===== src/rtl/hub75_capture.sv =====
// hub75_capture: samples HUB75 panel signals on clk_in, rebuilds each latched row-pair line
// and offers it downstream as one record on valid/ready. Optional OE check: HUB75_CAPTURE_OE_CHECK_EN.
module hub75_capture #(
    parameter int NUM_COLS  = 64,
    parameter int SCAN_RATE = 32,
    parameter int CNT_W     = $clog2(NUM_COLS) + 1
) (
    input  logic                         clk_in,
    input  logic                         rst_in_n,
    input  logic                         hub_clk,
    input  logic                         hub_latch,
    input  logic                         hub_oe_n,
    input  logic [$clog2(SCAN_RATE)-1:0] hub_addr,
    input  logic [2:0]                   hub_rgb0,
    input  logic [2:0]                   hub_rgb1,
    output logic                         line_valid,
    input  logic                         line_ready,
    output logic [$clog2(SCAN_RATE)-1:0] line_addr,
    output logic [3*NUM_COLS-1:0]        line_rgb0,
    output logic [3*NUM_COLS-1:0]        line_rgb1,
    output logic [CNT_W-1:0]             line_count,
    output logic                         line_short,
    output logic                         line_long,
    output logic                         overrun,
    output logic                         oe_err
);
    localparam int ADDR_W = $clog2(SCAN_RATE);
    localparam int LINE_W = 3 * NUM_COLS;
    localparam int SYNC_W = ADDR_W + 9;
    localparam logic [CNT_W-1:0] CNT_FULL = CNT_W'(NUM_COLS);
    localparam logic [CNT_W-1:0] CNT_SAT  = CNT_W'(NUM_COLS + 1);
    localparam logic [0:0] ST_IDLE = 1'b0;
    localparam logic [0:0] ST_HOLD = 1'b1;

    logic [1:0]        rst_sync_r;
    logic              rst_n_s;
    logic [SYNC_W-1:0] raw_s;
    logic [SYNC_W-1:0] sync1_r;
    logic [SYNC_W-1:0] sync2_r;
    logic              hub_clk_d_r;
    logic              hub_latch_d_r;
    logic              s_clk;
    logic              s_latch;
    logic              s_oe_n;
    logic [ADDR_W-1:0] s_addr;
    logic [2:0]        s_rgb0;
    logic [2:0]        s_rgb1;
    logic              clk_rise_s;
    logic              latch_rise_s;

    logic [LINE_W-1:0] work0_r;
    logic [LINE_W-1:0] work1_r;
    logic [CNT_W-1:0]  cnt_r;
    logic [LINE_W-1:0] work0_next_s;
    logic [LINE_W-1:0] work1_next_s;
    logic [CNT_W-1:0]  cnt_next_s;

    logic [0:0]        state_r;
    logic [0:0]        state_next_s;
    logic              load_s;
    logic              drop_s;
    logic              overrun_r;

    // Reset asserts asynchronously but releases two clk_in edges later
    always_ff @(posedge clk_in or negedge rst_in_n) begin
        if (!rst_in_n) begin
            rst_sync_r <= 2'b00;
        end else begin
            rst_sync_r <= {rst_sync_r[0], 1'b1};
        end
    end
    assign rst_n_s = rst_sync_r[1];

    assign raw_s = {hub_clk, hub_latch, hub_oe_n, hub_addr, hub_rgb0, hub_rgb1};

    // All panel signals share one synchronizer so their relative alignment survives
    always_ff @(posedge clk_in or negedge rst_n_s) begin
        if (!rst_n_s) begin
            sync1_r       <= {SYNC_W{1'b0}};
            sync2_r       <= {SYNC_W{1'b0}};
            hub_clk_d_r   <= 1'b0;
            hub_latch_d_r <= 1'b0;
        end else begin
            sync1_r       <= raw_s;
            sync2_r       <= sync1_r;
            hub_clk_d_r   <= sync2_r[SYNC_W-1];
            hub_latch_d_r <= sync2_r[SYNC_W-2];
        end
    end

    assign s_clk        = sync2_r[SYNC_W-1];
    assign s_latch      = sync2_r[SYNC_W-2];
    assign s_oe_n       = sync2_r[SYNC_W-3];
    assign s_addr       = sync2_r[6 +: ADDR_W];
    assign s_rgb0       = sync2_r[5:3];
    assign s_rgb1       = sync2_r[2:0];
    assign clk_rise_s   = s_clk & ~hub_clk_d_r;
    assign latch_rise_s = s_latch & ~hub_latch_d_r;

    // Working line after this cycle's shift; the snapshot uses these so a coincident shift is included
    always_comb begin
        work0_next_s = work0_r;
        work1_next_s = work1_r;
        cnt_next_s   = cnt_r;
        if (clk_rise_s) begin
            work0_next_s = {work0_r[LINE_W-4:0], s_rgb0};
            work1_next_s = {work1_r[LINE_W-4:0], s_rgb1};
            if (cnt_r != CNT_SAT) begin
                cnt_next_s = cnt_r + CNT_W'(1);
            end else begin
                cnt_next_s = cnt_r;
            end
        end else begin
            work0_next_s = work0_r;
            work1_next_s = work1_r;
            cnt_next_s   = cnt_r;
        end
    end

    // Working shift register and per-line shift counter; pixels persist across latches
    always_ff @(posedge clk_in or negedge rst_n_s) begin
        if (!rst_n_s) begin
            work0_r <= {LINE_W{1'b0}};
            work1_r <= {LINE_W{1'b0}};
            cnt_r   <= {CNT_W{1'b0}};
        end else begin
            work0_r <= work0_next_s;
            work1_r <= work1_next_s;
            if (latch_rise_s) begin
                cnt_r <= {CNT_W{1'b0}};
            end else begin
                cnt_r <= cnt_next_s;
            end
        end
    end

    // Handshake control: a latch in HOLD only replaces the record if it is being taken this cycle
    always_comb begin
        state_next_s = state_r;
        load_s       = 1'b0;
        drop_s       = 1'b0;
        case (state_r)
            ST_IDLE: begin
                if (latch_rise_s) begin
                    load_s       = 1'b1;
                    state_next_s = ST_HOLD;
                end else begin
                    state_next_s = ST_IDLE;
                end
            end
            ST_HOLD: begin
                if (latch_rise_s) begin
                    if (line_ready) begin
                        load_s = 1'b1;
                    end else begin
                        drop_s = 1'b1;
                    end
                    state_next_s = ST_HOLD;
                end else if (line_ready) begin
                    state_next_s = ST_IDLE;
                end else begin
                    state_next_s = ST_HOLD;
                end
            end
            default: begin
                state_next_s = ST_IDLE;
            end
        endcase
    end

    // State and sticky overrun
    always_ff @(posedge clk_in or negedge rst_n_s) begin
        if (!rst_n_s) begin
            state_r   <= ST_IDLE;
            overrun_r <= 1'b0;
        end else begin
            state_r   <= state_next_s;
            overrun_r <= overrun_r | drop_s;
        end
    end

    // Output record register, only written on an accepted latch
    always_ff @(posedge clk_in or negedge rst_n_s) begin
        if (!rst_n_s) begin
            line_addr  <= {ADDR_W{1'b0}};
            line_rgb0  <= {LINE_W{1'b0}};
            line_rgb1  <= {LINE_W{1'b0}};
            line_count <= {CNT_W{1'b0}};
            line_short <= 1'b0;
            line_long  <= 1'b0;
        end else if (load_s) begin
            line_addr  <= s_addr;
            line_rgb0  <= work0_next_s;
            line_rgb1  <= work1_next_s;
            line_count <= cnt_next_s;
            line_short <= (cnt_next_s < CNT_FULL);
            line_long  <= (cnt_next_s > CNT_FULL);
        end else begin
            line_addr  <= line_addr;
            line_rgb0  <= line_rgb0;
            line_rgb1  <= line_rgb1;
            line_count <= line_count;
            line_short <= line_short;
            line_long  <= line_long;
        end
    end

    assign line_valid = (state_r == ST_HOLD);
    assign overrun    = overrun_r;

`ifdef HUB75_CAPTURE_OE_CHECK_EN
    logic oe_err_r;

    // Latching while the panel is lit is flagged but the line is still captured
    always_ff @(posedge clk_in or negedge rst_n_s) begin
        if (!rst_n_s) begin
            oe_err_r <= 1'b0;
        end else if (latch_rise_s && !s_oe_n) begin
            oe_err_r <= 1'b1;
        end else begin
            oe_err_r <= oe_err_r;
        end
    end
    assign oe_err = oe_err_r;
`else
    logic unused_oe_s;
    assign unused_oe_s = s_oe_n;
    assign oe_err      = 1'b0;
`endif

endmodule


===== config.mk =====
export PLATFORM = asap7
export DESIGN_NAME = hub75_capture
export DESIGN_NICKNAME = d
export VERILOG_FILES = /design/src/rtl/hub75_capture.sv
export SDC_FILE = /design/constraint.sdc
export NUM_CORES = 1
export LEC_CHECK = 0
export ABC_AREA = 1
export BUFFER_PORTS_ARGS = -buffer_cell BUFx4_ASAP7_75t_R
export CAP_MARGIN = 0
export CORE_UTILIZATION = 55
export CORNER = WC
export CTS_BUF_LIST = BUFx8_ASAP7_75t_R
export DETAILED_ROUTE_END_ITERATION = 12
export PLACE_DENSITY = 0.8
export SYNTH_ARGS = -nofsm -noshare
export SYNTH_HDL_FRONTEND = slang
export SYNTH_SLANG_ARGS = --single-unit

===== constraint.sdc =====
# times in ps, capacitances in fF
create_clock -name clk_in -period 4100 [get_ports clk_in]
set_input_delay 205 -clock clk_in [delete_from_list [all_inputs] [get_ports clk_in]]
set_output_delay 205 -clock clk_in [all_outputs]
set_load 10 [all_outputs]

# Word level (Yosys, flattened, before mapping)

Index checks and enable logic that the tools add are counted.
W data, S select, Z words.

Register bits: 823
Input port bits: 17
Output and inout bits: 401
Logic and storage cells: 40

$add $sub $neg: 1
$lt $le $gt $ge: 2
Equal/unequal tests: 1
Muxes and demuxes: 14
Bitwise operators: 6

Operators by type and width:

| kind                  | count |
|---|---|
| $mux W192             | 2 |
| $mux W7               | 3 |
| $add A7 B1 Y7 const B | 1 |
| $gt A7 B7 Y1 const B  | 1 |
| $lt A7 B7 Y1 const B  | 1 |
| $mux W1               | 7 |
| $ne A7 B7 Y1 const B  | 1 |
| $pmux W1 S2           | 2 |
| $not A1 Y1            | 3 |
| $and A1 B1 Y1         | 2 |
| $or A1 B1 Y1          | 1 |

# Depth between registers and ports, before layout

Gate-level depths: netlist of run 1.

Depth in word-level cells: 5
Depth in mapped cells: 10
Mapped depth without buffers: 9

# Worst setup path after synthesis of run 1

No wires, ideal clock.

Path kind: input to register
Start: input line_ready
End: register line_rgb1[100]
Library setup time: 34.8 ps
Arrival: 424.5 ps
Data required time: 4,065.2 ps
Path slack: 3,640.8 ps
Stages: 8
Path buffers: 3
Cell sequence: NOR2x1 > INVx1 > AND2x4 > BUFx12f > BUFx12f > BUFx12f > NOR2x1 > AO21x1

Cells in the longest elaborated chain, start to end: 3

Ends and longest elaborated chain:

| item                 | line | source |
|---|---|---|
| from (decl)          | 17   | `input logic line_ready,` |
| $mux W1              | 153  | `if (line_ready) begin` |
| $mux W1              | 152  | `if (latch_rise_s) begin` |
| $pmux W1 S2          | 142  | `case (state_r)` |
| to (signal assigned) | 187  | `line_rgb1 <= {LINE_W{1'b0}};` |
| to (signal assigned) | 194  | `line_rgb1 <= work1_next_s;` |
| to (signal assigned) | 201  | `line_rgb1 <= line_rgb1;` |
| to (decl)            | 20   | `output logic [3*NUM_COLS-1:0] line_rgb1,` |

Every way passes these cells.
A chain may end at the register's enable or synchronous reset.

# Worst setup path after layout of run 1

Start: register sync2_r[12]
End: register line_rgb0[71]

Cells in the longest elaborated chain, start to end: 3
Elaborated cells between the ends (all ways): 4
Classes of those cells: mux (3); bitwise (1)

Ends and longest elaborated chain:

| item                              | line     | source |
|---|---|---|
| from (decl)                       | 39       | `logic [SYNC_W-1:0] sync2_r;` |
| from (signal assigned)            | 80       | `sync2_r <= {SYNC_W{1'b0}};` |
| from (signal assigned)            | 85       | `sync2_r <= sync1_r;` |
| $and A1 B1 Y1 (*)                 | 98       | `assign latch_rise_s = s_latch & ~hub_latch_d_r;` |
| $mux W1, on equally long branches | 152, 144 |  |
| $pmux W1 S2 (*)                   | 142      |  |
| to (signal assigned)              | 186      | `line_rgb0 <= {LINE_W{1'b0}};` |
| to (signal assigned)              | 193      | `line_rgb0 <= work0_next_s;` |
| to (signal assigned)              | 200      | `line_rgb0 <= line_rgb0;` |
| to (decl)                         | 19       | `output logic [3*NUM_COLS-1:0] line_rgb0,` |

Mark *: on every way between the ends. The rest lies on a longest branch, timed or not.

==> impl.org, run 1 <==
** Place
- Port buffering added 415 buffers.
- Post-place setup slack :: approximately 3000 ps
- At the end of routability-driven placement, the weighted congestion stood at between 0.5 and 0.6.
- Total half-perimeter wirelength after legalization and detailed placement :: between 6000 and 7000 um
- Summing all placed instances gives a cell area of between 500 and 600 um^2.

** Clock network
- The number of setup buffers added after CTS is 0.
- TritonCTS clock tree :: done
- The root buffer cell chosen for the clock tree is BUFx8.
- Number of buffers inserted for hold repair after clock tree synthesis :: 0
- CTS built an H-tree with a depth of 3.
- After clock tree synthesis, the clock-pin slew on the worst setup and hold paths is around 22 ps.
- The clock passes through at most 3 buffers.
- Clock sink count :: 821
- TritonCTS created 97 clock buffers.
- Clock latency at the later pin of the worst-skew pair :: between 100 and 150 ps
- Gates resized during post-CTS repair numbered 0.

** Critical path
- On the worst path, the slowest cell contributes a delay of approximately 170 ps.
- Endpoint class of the critical path :: flip-flop
- STA puts the critical path data required time at 4223 ps.
- Of all nets on the critical path, the largest fanout is between 90 and 100.
- The worst setup path is launched from a flip-flop.
- Broken down by cell family, the worst path's largest delay share belongs to buffers and inverters.
- In this run the worst setup path begins at sync2_r[12]$_DFF_PN0_.
- The worst setup path is of the flip-flop to flip-flop kind.
- The slowest stage of the critical path belongs to the cell BUFx3.
- Crit. path cell count :: 9
- Data arrives at the worst endpoint at approximately 1200 ps.
- Walking the worst path, the cells encountered are INVx3 -> AND2x4 -> AND2x4 -> BUFx3 -> BUFx5 -> BUFx3 -> BUFx6f -> NOR2x1 -> AO21x1.
- Together, buffers and inverters on the worst path number 5.
- Reg2reg path depth :: 9
- Origin of the critical flop-to-flop path :: sync2_r[12]$_DFF_PN0_

** GRT
- Vias in the first global route :: 29.86k
- The first global-routing pass estimated roughly 15000 um of wire.
- Summed over all layers, the global routing overflow is 0.
- In the global route stage, overall resource usage came out at around 11%.
- M3 usage :: 21.73%
- M4 layer usage reported by global route :: 3.577%
- Entering global routing, the biggest net connects 122 pins.
- Layer with the highest usage :: M2
- Global routing consumed, on the M2 layer, a little over a quarter of the routing resources.

** Detailed routing
- Final antenna-violating net count :: 0
- Final routed DRC violation total :: 0
- First-iteration detailed-routing DRC count :: between 800 and 900
- Routed vias :: between 30k and 40k
- Number of vias per cell after detailed routing :: ~6.7
- After detailed routing, the average wire length per cell comes to slightly below 2 um.
- Final wirelength :: a little under 10000 um
- The first detailed-routing pass took 4 iterations.

** Floorplan
- Core Rows :: between 100 and 150
- Boundary pin count :: 418
- Core Region :: 919.4 um^2
- Area of the die :: ~0.0011 mm^2
- The floorplan step set the die height to around 32 um.
- Effective utilization at floorplan :: between 50% and 60%
- Measured along the x axis, the die boundary spans ~32 um.

** Power and ir drop
- IR Drop Worst-Case VDD :: approximately 0.5 mV
- Lkg Pwr :: about 5400 nW
- Fraction of power consumed by sequential logic :: 40.7%
- P_int :: about 0.39 mW
- For this design the ratio of total power to cell area is between 1000 and 1500 mW/mm^2.
- The clock network burns about a quarter of the power.
- Fraction of power spent switching nets :: 37.14%
- Sw power :: between 0.2 and 0.25 mW
- Relative contribution of combinational cells to total power :: a little over a third

** STA
- Unrepaired setup endpoints after global routing :: false
- Pins Over Slew Limit :: 0
- Headroom to the max-slew limit came out at 3.887%.
- Based on the critical path, the design can be clocked at up to roughly 940 MHz.
- Final Hold Slack :: between 60 and 70 ps
- Number of failing setup endpoints in the final timing report :: 0
- The worst path needs ~1100 ps of the cycle, external delays included.
- In the final timing run, aggregate negative setup slack is 0 ps.
- The final critical path takes up ~26% of the cycle.
- For the pin with the worst max-slew slack, the measured transition is between 300 and 400 ps.
- Across the routed clock network, the largest skew measured is 9.011 ps.
- Setup slack closes at just over 3000 ps.
- Final Hold Viols :: 0

** Yosys
- Summing every instance area after synthesis gives between 500 and 600 um^2.
- Number of unique standard cell types used by synthesis :: 26
- Counting flops with an async set or reset pin after synthesis yields a share of 100.0%.
- Top cells by instance count after synthesis :: DFFASRHQNx1, INVx1, AO21x1
- Fraction of synthesized cell area taken by the top area cell type :: about three fifths
- Sequential share of the synthesized area :: 60.98%
- For this run, the number of Yosys warnings is 1.
- After synthesis, the cell types taking the most area are DFFASRHQNx1, AO21x1, NOR2x1, INVx1, AND3x1.
- After synthesis the netlist holds a flip-flop and latch count of 821.
- Cell type contributing the most total cell area after synthesis :: DFFASRHQNx1
- Most frequent cell after synthesis :: DFFASRHQNx1
- Counting every instance in the synthesized netlist gives approximately 3.5k.
- Mapped Avg Cell Area :: around 0.15 um^2
- Top_reg_cell synth :: DFFASRHQNx1

** Finish
- After routing the design area is slightly above 600 um^2.
- Layout net count :: about 4.6k
- Summing all flip-flop and latch instances after layout gives ~310 um^2.
- Share of cells above drive strength 1 :: 12.97%
- Antenna cell count :: 0
- Area taken by multi-input logic gates :: between 100 and 150 um^2
- Fill cell instance count of the final layout :: about 4.5k
- Relative to the synthesized area, the layout overhead comes to 18.56%.

** Min path
- The path class of the tightest hold or removal check is flip-flop to flip-flop.
- Worst Hold Path Cells :: 1
- Critical hold path startpoint :: sync1_r[13]$_DFF_PN0_

** Status
- The run finished with clean final reports.

** Flow run
- Max-cap violations in this run came to 0.
## logic make-up after synthesis
group | Yosys count | share of synthesized area, %
buffers and inverters | 1030 | 11.11
DFF | 821 | 60.98
xor gates and xnor gates | 1 | 0.03142
and+or+nand+nor | 818 | 14.21
AOI/OAI and AO/OA | 793 | 13.65
other | 2 | 0.01714
## stage by stage
step / util [%] / std cells / power, mW
after floorplan: - / 4286 / 0.4308
after global placement: 63.09 / 4800 / 0.4755
after detailed placement: 63.09 / 4800 / 0.4776
after CTS: 65.82 / 4976 / 0.6263
after global routing: 65.82 / 4976 / 0.6431
final: 65.82 / 4976 / 0.6249
## cell type report
type                            instances  area share [%]
Inverter                              813           5.928
Clock inverter                         46          0.3855
Clock buffer                          130           3.759
Timing Repair Buffer                  450           7.665
Tie cell                              823           5.949
Sequential cell                       821           51.43
Tap cell                              281           1.354
Multi-Input combinational cell       1612           23.52
## layout by cell type, fill, tap and decap left out, drive strengths merged, types with 2 or more instances in the layout
master     instances
TIEHI            822
BUF              580
AOI21              6
INV              859
OAI21              4
NOR3               6
DFFASRHQN        821
AO21             783
NAND2              9
AND3             384
AND2               2
NOR2             411
NAND3              4
## worst register-to-register path: cells and delay by family (launching register included)
family	cells	stage delay [ps]
AND/OR/NAND/NOR	3	221
flip-flops	1	98
buffers and inverters	5	691
AO/OA/AOI/OAI	1	41
## registers in the layout (all words and copies together) (netlist names)
signal         cells
line_short         1
hub_latch_d_r      1
line_valid         1
hub_clk_d_r        1
line_rgb0        192
line_rgb1        192
overrun            1
rst_sync_r         2
line_addr          5
cnt_r              7
sync1_r           13
work1_r          192
sync2_r           13
line_long          1
line_count         7
work0_r          192
## worst paths after layout
| check | to | slack, ps |
|---|---|---|
| hold / removal | sync2_r[13]$_DFF_PN0_ | 61 |
| hold reg to reg | sync2_r[13]$_DFF_PN0_ | 61 |
| setup / recovery | line_rgb0[71]$_DFFE_PN0P_ | 3036 |
| setup reg to reg | line_rgb0[71]$_DFFE_PN0P_ | 3036 |
| max in group asynchronous | work0_r[25]$_DFF_PN0_ | 3255 |
| min in group asynchronous | rst_sync_r[0]$_DFF_PN0_ | 62 |
## layer usage
metal  wire length (um)  vias up
M7                    0        -
M6                    0        0
M5                  309        0
M4                 1345      341
M3                 4799     2492
M2                 3360    18160
M1                    -    12110
## power groups by stage
stage / logic, mW / clock network (mW) / registers (mW)
after floorplan: 0.173 / 0 / 0.258
after global placement: 0.219 / 0 / 0.257
after detailed placement: 0.221 / 0 / 0.257
after CTS: 0.221 / 0.151 / 0.254
after global routing: 0.229 / 0.157 / 0.257
final: 0.221 / 0.150 / 0.254
Power figures use the tool's default switching activity.
==> inputs of run 2 (changes only) <==
PLACE_DENSITY = 0.77   (was 0.8)
clock period = 1000 ps   (was 4100 ps; I/O delays follow)
==> impl.org, run 2 (synthesis results as in run 1) <==
** GRT
- The global routing M3 resource utilization is 22.30% (+0.57 points).
- First-pass GRT wire length :: 15570 um (+0.87%)
- Remaining Overflow, GRT :: 0 (unchanged)
- M4 layer usage reported by global route :: 3.255% (-0.32 points)
- The total global routing track utilization came to 11.26% (+0.14 points).
- The M2 track utilization from global routing came to 27.77% (+0.31 points).
- Vias in the first global route :: 30.07k (+0.71%)
- Layer with the highest usage :: M2
- The pin count of the biggest net entering global routing came to 117 (-4.1%).

** Detailed routing
- First-iteration detailed-routing DRC count :: 1142 (+29%)
- The number of nets with antenna violations after detailed routing was 0 (unchanged).
- The wire length per cell after detailed routing was 1.975 um (+0.14%).
- Number of iterations in the first detailed-routing pass :: 4 (unchanged)
- The vias after detailed routing is 33.36k (+0.77%).
- The via density per instance is 6.630 (-0.33%).
- The residual DRC count came to 0 (unchanged).
- Final wirelength :: 9937 um (+1.2%)

** STA
- The count of endpoints failing hold in the final timing report was 0 (unchanged).
- Unrepaired setup endpoints after global routing :: false
- Least setup slack across all paths after layout :: 339.3 ps (-2696 ps)
- The actual slew at the worst max-slew pin was 321.6 ps (+14.00 ps).
- Setup tns final :: 0 ps (unchanged)
- The shortest period the worst path allows was 660.7 ps (-403.6 ps).
- Final period util :: 66.07% (+40 points)
- The worst setup skew after layout was 10.65 ps (+1.641 ps).
- Pins Over Slew Limit :: 21 (+21)
- FMAX :: 1514 MHz (+61%)
- The final setup violation count came to 0 (unchanged).
- Worst slew margin :: -0.4870% (-4.4 points)

** Critical path
- STA classifies the critical path endpoint as a flip-flop.
- The worst setup path is of the flip-flop to flip-flop kind.
- Startpoint Class :: flip-flop
- The critical-path maximum fanout came to 63 (-35%).
- The critical path required time came to 1123 ps (-3100 ps).
- The signal arrival time at the worst endpoint came to 784 ps (-403 ps).

** Clock network
- The clock slew seen by the registers of the worst setup and hold paths came to 20 ps (-2 ps).
- Num CTS Buffers :: 96 (-1.0%)
- TritonCTS built the clock tree.
- The maximum level of the CTS H-tree was 3 (unchanged).
- Buffer cell driving the clock tree root :: BUFx8
- Maximum number of buffers from clock root to sink :: 3 (unchanged)
- The CTS sink count came to 821 (unchanged).
- The clock latency on the worst-skew pair came to 138 ps (+2 ps).
- Number of instances resized during post-cts repair :: 0 (unchanged)

** Floorplan
- The number of ports placed on the die boundary was 418 (unchanged).
- The core footprint was 919.4 um^2 (unchanged).
- Area of the die :: 0.001054 mm^2 (unchanged)
- The number of rows created at floorplan was 112 (unchanged).
- Effective utilization at floorplan :: 55.51% (unchanged)
- The overall die width was 32.46 um (unchanged).
- Floorplan die height :: 32.46 um (unchanged)

** Place
- The final RePlAce weighted congestion came to 0.5678 (+0.50%).
- Post-place setup slack :: 367.9 ps (-2614 ps)
- Number of buffer cells added on primary ports :: 415 (unchanged)
- The cell total after placement is 4809 (+0.19%).
- The post-detailed-placement half-perimeter wirelength was 6488 um (+0.95%).

** Finish
- The end-of-flow core utilization is 66.22% (+0.40 points).
- Leaving out fill and tap cells, the most frequent cell in the layout is INVx1.
- Share of cells above drive strength 1 :: 13.92% (+0.94 points)
- Relative to the synthesized area, the layout overhead comes to 19.28%.
- The final instance count without filler cells came to 5031 (+1.1%).
- The top cell types in the final layout, fill and taps aside, are INVx1, TIEHIx1, DFFASRHQNx1.
- The count of inserted antenna diode cells was 0 (unchanged).
- The layout net count is 4701 (+1.4%).

** Flow run
- Maxcap violations :: 0 (unchanged)

** Power and ir drop
- The power density over cell area came to 4145 mW/mm^2 (+300%).
- The leakage power figure was 5412 nW (+0.78%).
- IR Drop Worst-Case VDD :: 1.858 mV (+270%)

** Status
- The checks that failed: max-slew violations.
- The run finished, with violations left.

** Min path
- Hold/Removal Path Class :: input pin to flip-flop
[run 2: per-layer routing]
metal	part of all wire (%)	up-vias	wire, um
M7	0	-	0
M6	0	0	0
M5	3.4	0	336
M4	13	370	1324
M3	49	2439	4842
M2	35	18320	3433
M1	-	12230	-
[run 2: worst paths after layout]
check / startpoint / to / slack (ps) / depth (start not counted)
max in group asynchronous: rst_sync_r[1]$_DFF_PN0_ / work1_r[113]$_DFF_PN0_ / 510 / 3
min: hub_clk / sync1_r[13]$_DFF_PN0_ / 13 / 4
max reg2reg: sync2_r[13]$_DFF_PN0_ / line_rgb1[44]$_DFFE_PN0P_ / 339 / 6
max: sync2_r[13]$_DFF_PN0_ / line_rgb1[44]$_DFFE_PN0P_ / 339 / 6
min in group asynchronous: rst_in_n / rst_sync_r[1]$_DFF_PN0_ / 23 / 6
min reg2reg: sync1_r[0]$_DFF_PN0_ / sync2_r[0]$_DFF_PN0_ / 62 / 1
[run 2: where the power goes]
group | leakage, nW | switching [mW] | internal (mW)
clock network | 425 | 0.259 | 0.328
logic | 2820 | 0.581 | 0.317
registers | 2170 | 0.109 | 0.925
total | 5410 | 0.948 | 1.57
[run 2: what timing repair did]
item | 4_1_cts | 5_1_grt
hold endpoints to repair | 18 | 0
hold buffers | 58 | 0
setup buffers | 0 | 0
[run 2: per-stage QoR]
step | hold WS (ps) | power (mW) | area (um^2)
floorplan | 21.75 | 1.738 | 546.3
CTS | 1.614 | 2.529 | 608.8
detailed placement | 49.31 | 1.943 | 581.1
global route | 1.207 | 2.598 | 608.8
global placement | 49.01 | 1.936 | 581.1
finish | 13.50 | 2.523 | 608.8
[run 2: final cells by class]
type | count | area (um^2)
Inverter | 813 | 36.16
Sequential cell | 821 | 311.2
Clock buffer | 122 | 21.35
Timing Repair Buffer | 517 | 51.37
Tie cell | 823 | 36.00
Multi-Input combinational cell | 1612 | 142.3
Clock inverter | 42 | 2.143
Tap cell | 281 | 8.194
Fill cell | 4502 | 310.6
[run 2: worst max-delay path, cell delays in order, from the launching register on]
cell         delay [ps]
DFFASRHQNx1         154
INVx13               55
NAND2x2             105
BUFx2               149
AO21x1               65
INVx1                18
AO21x1               34
==> inputs of run 3 (changes only) <==
PLACE_DENSITY = 0.8   (was 0.77)
clock period = 590 ps   (was 1000 ps; I/O delays follow)
==> impl.org, run 3 (synthesis results as in run 1) <==
** Status
- The flow ran to the end, and the final reports show no timing, DRC or antenna violations.

** Clock network
- Clock tree synthesis selected as its root buffer the cell BUFx8.
- The clock slew seen by the registers of the worst setup and hold paths is 22 ps (+2 ps).
- The clock latency on the worst-skew pair is 138 ps (about the same).
- Num CTS Buffers :: 97 (+1.0%)
- Total setup buffers inserted after CTS :: 0 (unchanged)
- Maximum number of buffers from clock root to sink :: 3 (unchanged)
- Number of instances resized during post-cts repair :: 0 (unchanged)
- The maximum level of the CTS H-tree is 3 (unchanged).
- TritonCTS built the clock tree.
- Clock sink count :: 821 (unchanged)
- The count of hold buffers inserted by post-cts repair was 71 (+22%).

** Finish
- The count of inserted antenna diode cells came to 0 (unchanged).
- In the layout the commonest cells are INVx1, TIEHIx1, DFFASRHQNx1.
- The number of inserted filler cells in the final layout is 4394 (-2.4%).
- Leaving out fill and tap cells, the most frequent cell in the layout is INVx1.
- The layout net count is 4735 (+0.72%).
- Share of cells above drive strength 1 :: 14.97% (+1.1 points)
- Relative area change from synthesis to final layout :: 20.55%

** Critical path
- Critical path type :: flip-flop to flip-flop
- Origin of the critical flop-to-flop path :: sync2_r[13]$_DFF_PN0_
- Walking the worst path, the cells encountered are INVx13 -> NAND2x2 -> BUFx6f -> AO21x1 -> INVx1 -> AO21x1.
- Cell repeated most along the worst path :: AO21x1
- Maximum fanout encountered on the critical timing path :: 89 (+41%)
- In this run the critical register-to-register path is captured at line_rgb1[93]$_DFFE_PN0P_.
- Critical Path AT :: 677 ps (-107 ps)
- The largest individual stage delay along the critical path comes from the cell DFFASRHQNx1.
- Endpoint class of the critical path :: flip-flop
- The worst setup path is launched from a flip-flop.
- The critical path required time came to 714 ps (-409 ps).
- The depth of the worst register-to-register path is 6 (unchanged).
- The maximum single-stage delay on the critical path came to 137 ps (-17 ps).
- The slack of the worst reg-to-reg path came to 37 ps (-303 ps).

** Detailed routing
- Number of iterations in the first detailed-routing pass :: 4 (unchanged)
- Routed vias :: 33.61k (+0.76%)
- First-iteration detailed-routing DRC count :: 988 (-13%)
- Final wirelength :: 10050 um (+1.1%)
- The residual DRC count came to 0 (unchanged).
- The via density per instance is 6.619 (-0.17%).
- Final antenna-violating net count :: 0 (unchanged)
- Average wire per standard cell :: 1.979 um (+0.17%)

** Power and ir drop
- Fraction of power consumed by sequential logic :: 40.3% (-0.7 points)
- The leakage power figure came to 5524 nW (+2.1%).
- IR Drop Worst-Case VDD :: 3.112 mV (+67%)
- Clock network fraction of design power :: 24.9% (+1.6 points)
- The internal power of the cells came to 2.743 mW (+75%).
- Relative contribution of combinational cells to total power :: 34.8% (-0.9 points)
- PwrDens :: 7112 mW/mm^2 (+72%)
- Fraction of power spent switching nets :: 37.20% (-0.37 points)
- Sw power :: 1.628 mW (+72%)

** Floorplan
- Boundary pin count :: 418 (unchanged)
- The effective utilization at floorplan is 55.51% (unchanged).
- The overall die width is 32.46 um (unchanged).
- The number of rows created at floorplan was 112 (unchanged).
- The overall die area came to 0.001054 mm^2 (unchanged).
- The core footprint was 919.4 um^2 (unchanged).
- The y dimension of the die is 32.46 um (unchanged).

** STA
- The worst hold slack across all endpoints was 12.54 ps (-0.9627 ps).
- Number of failing setup endpoints in the final timing report :: 0 (unchanged)
- Setup repair after global routing left no endpoint under its margin.
- The actual slew at the worst max-slew pin is 294.5 ps (-27.07 ps).
- FMAX :: 1807 MHz (+19%)
- The setup total negative slack was 0 ps (unchanged).
- The final critical-path share of the clock period came to 93.81% (+28 points).
- Pins Over Slew Limit :: 0 (-100%)
- The count of endpoints failing hold in the final timing report came to 0 (unchanged).
- The worst slew slack as a fraction of its limit was 7.974% (+8.5 points).
- Final clock skew :: 11.26 ps (+0.6068 ps)
- The shortest period the worst path allows was 553.5 ps (-107.2 ps).

** GRT
- The total global routing track utilization was 11.39% (+0.13 points).
- The residual overflow from global routing was 0 (unchanged).
- The first-pass GRT wire length was 15790 um (+1.4%).
- Maximum number of pins on one net before global-route repair :: 108 (-7.7%)
- Vias in the first global route :: 30.62k (+1.8%)

** Min path
- Worst hold endpoint :: sync1_r[5]$_DFF_PN0_
- The path class of the tightest hold or removal check is input pin to flip-flop.
- Critical hold path startpoint :: hub_rgb0[2]
- The cell count of the worst hold path is 5 (+1).

** Place
- The final RePlAce weighted congestion was 0.5712 (+0.60%).
- The post-detailed-placement half-perimeter wirelength is 6728 um (+3.7%).
- Number of buffer cells added on primary ports :: 415 (unchanged)

** Flow run
- The max-cap check violation count is 0 (unchanged).
-- run 3: layout make-up --
cell class	count	area [um^2]	share of cell area [%]
clock buffers	140	24.49	3.981
clock inverters	38	2.595	0.4218
inverters	813	36.30	5.901
multi-input cells	1612	142.3	23.14
flip-flops and latches	821	311.2	50.59
well taps	281	8.194	1.332
tie cells	823	36.00	5.851
repair buffers	550	54.09	8.792
-- run 3: power by group through the flow --
stage | clock, mW | sequential (mW) | combinational [mW]
finish | 1.09 | 1.76 | 1.52
detailed placement | 0 | 1.78 | 1.51
global placement | 0 | 1.78 | 1.50
global route | 1.14 | 1.78 | 1.58
floorplan | 0 | 1.75 | 1.19
CTS | 1.10 | 1.76 | 1.52
-- run 3: how the worst max path moves through the flow --
stage / startpoint / endpoint / slack, ps / depth (start not counted)
6_report: sync2_r[13]$_DFF_PN0_ / line_rgb1[93]$_DFFE_PN0P_ / 37 / 6
5_1_grt: hub_clk_d_r$_DFF_PN0_ / line_long$_DFFE_PN0P_ / 19 / 8
4_1_cts: hub_clk_d_r$_DFF_PN0_ / line_long$_DFFE_PN0P_ / 51 / 8
3_5_place_dp: hub_clk_d_r$_DFF_PN0_ / line_long$_DFFE_PN0P_ / 58 / 8
3_3_place_gp: hub_clk_d_r$_DFF_PN0_ / line_long$_DFFE_PN0P_ / 59 / 8
2_1_floorplan: rst_sync_r[1]$_DFF_PN0_ / cnt_r[0]$_DFF_PN0_ / 9 / 1
-- run 3: worst max-delay path, delay by kind of cell (launching register included) --
| kind | cells | cell delay (ps) |
|---|---|---|
| buf+inv | 3 | 146 |
| flops | 1 | 137 |
| compound gates | 2 | 99 |
| simple gates | 1 | 73 |
-- run 3: per-stage QoR --
| step | area, um^2 | std cells | util (%) | setup WS, ps | total power, mW |
|---|---|---|---|---|---|
| after global placement | 583.0 | 4829 | 63.41 | 58.59 | 3.280 |
| after detailed placement | 583.0 | 4829 | 63.41 | 57.53 | 3.295 |
| after floorplan | 546.6 | 4286 | - | 8.607 | 2.936 |
| final | 615.2 | 5078 | 66.92 | 36.55 | 4.376 |
| after CTS | 615.2 | 5078 | 66.92 | 51.43 | 4.384 |
| after global routing | 615.2 | 5078 | 66.92 | 19.16 | 4.498 |
-- run 3: layer usage --
layer / up-vias / global-route usage [%] / wire (um)
M1: 12310 / - / -
M2: 18380 / 27.70 / 3445
M3: 2567 / 23.05 / 4973
M4: 351 / 3.401 / 1322
M5: 0 / 2.220 / 305
M6: 0 / 0 / 0
M7: - / 0 / 0
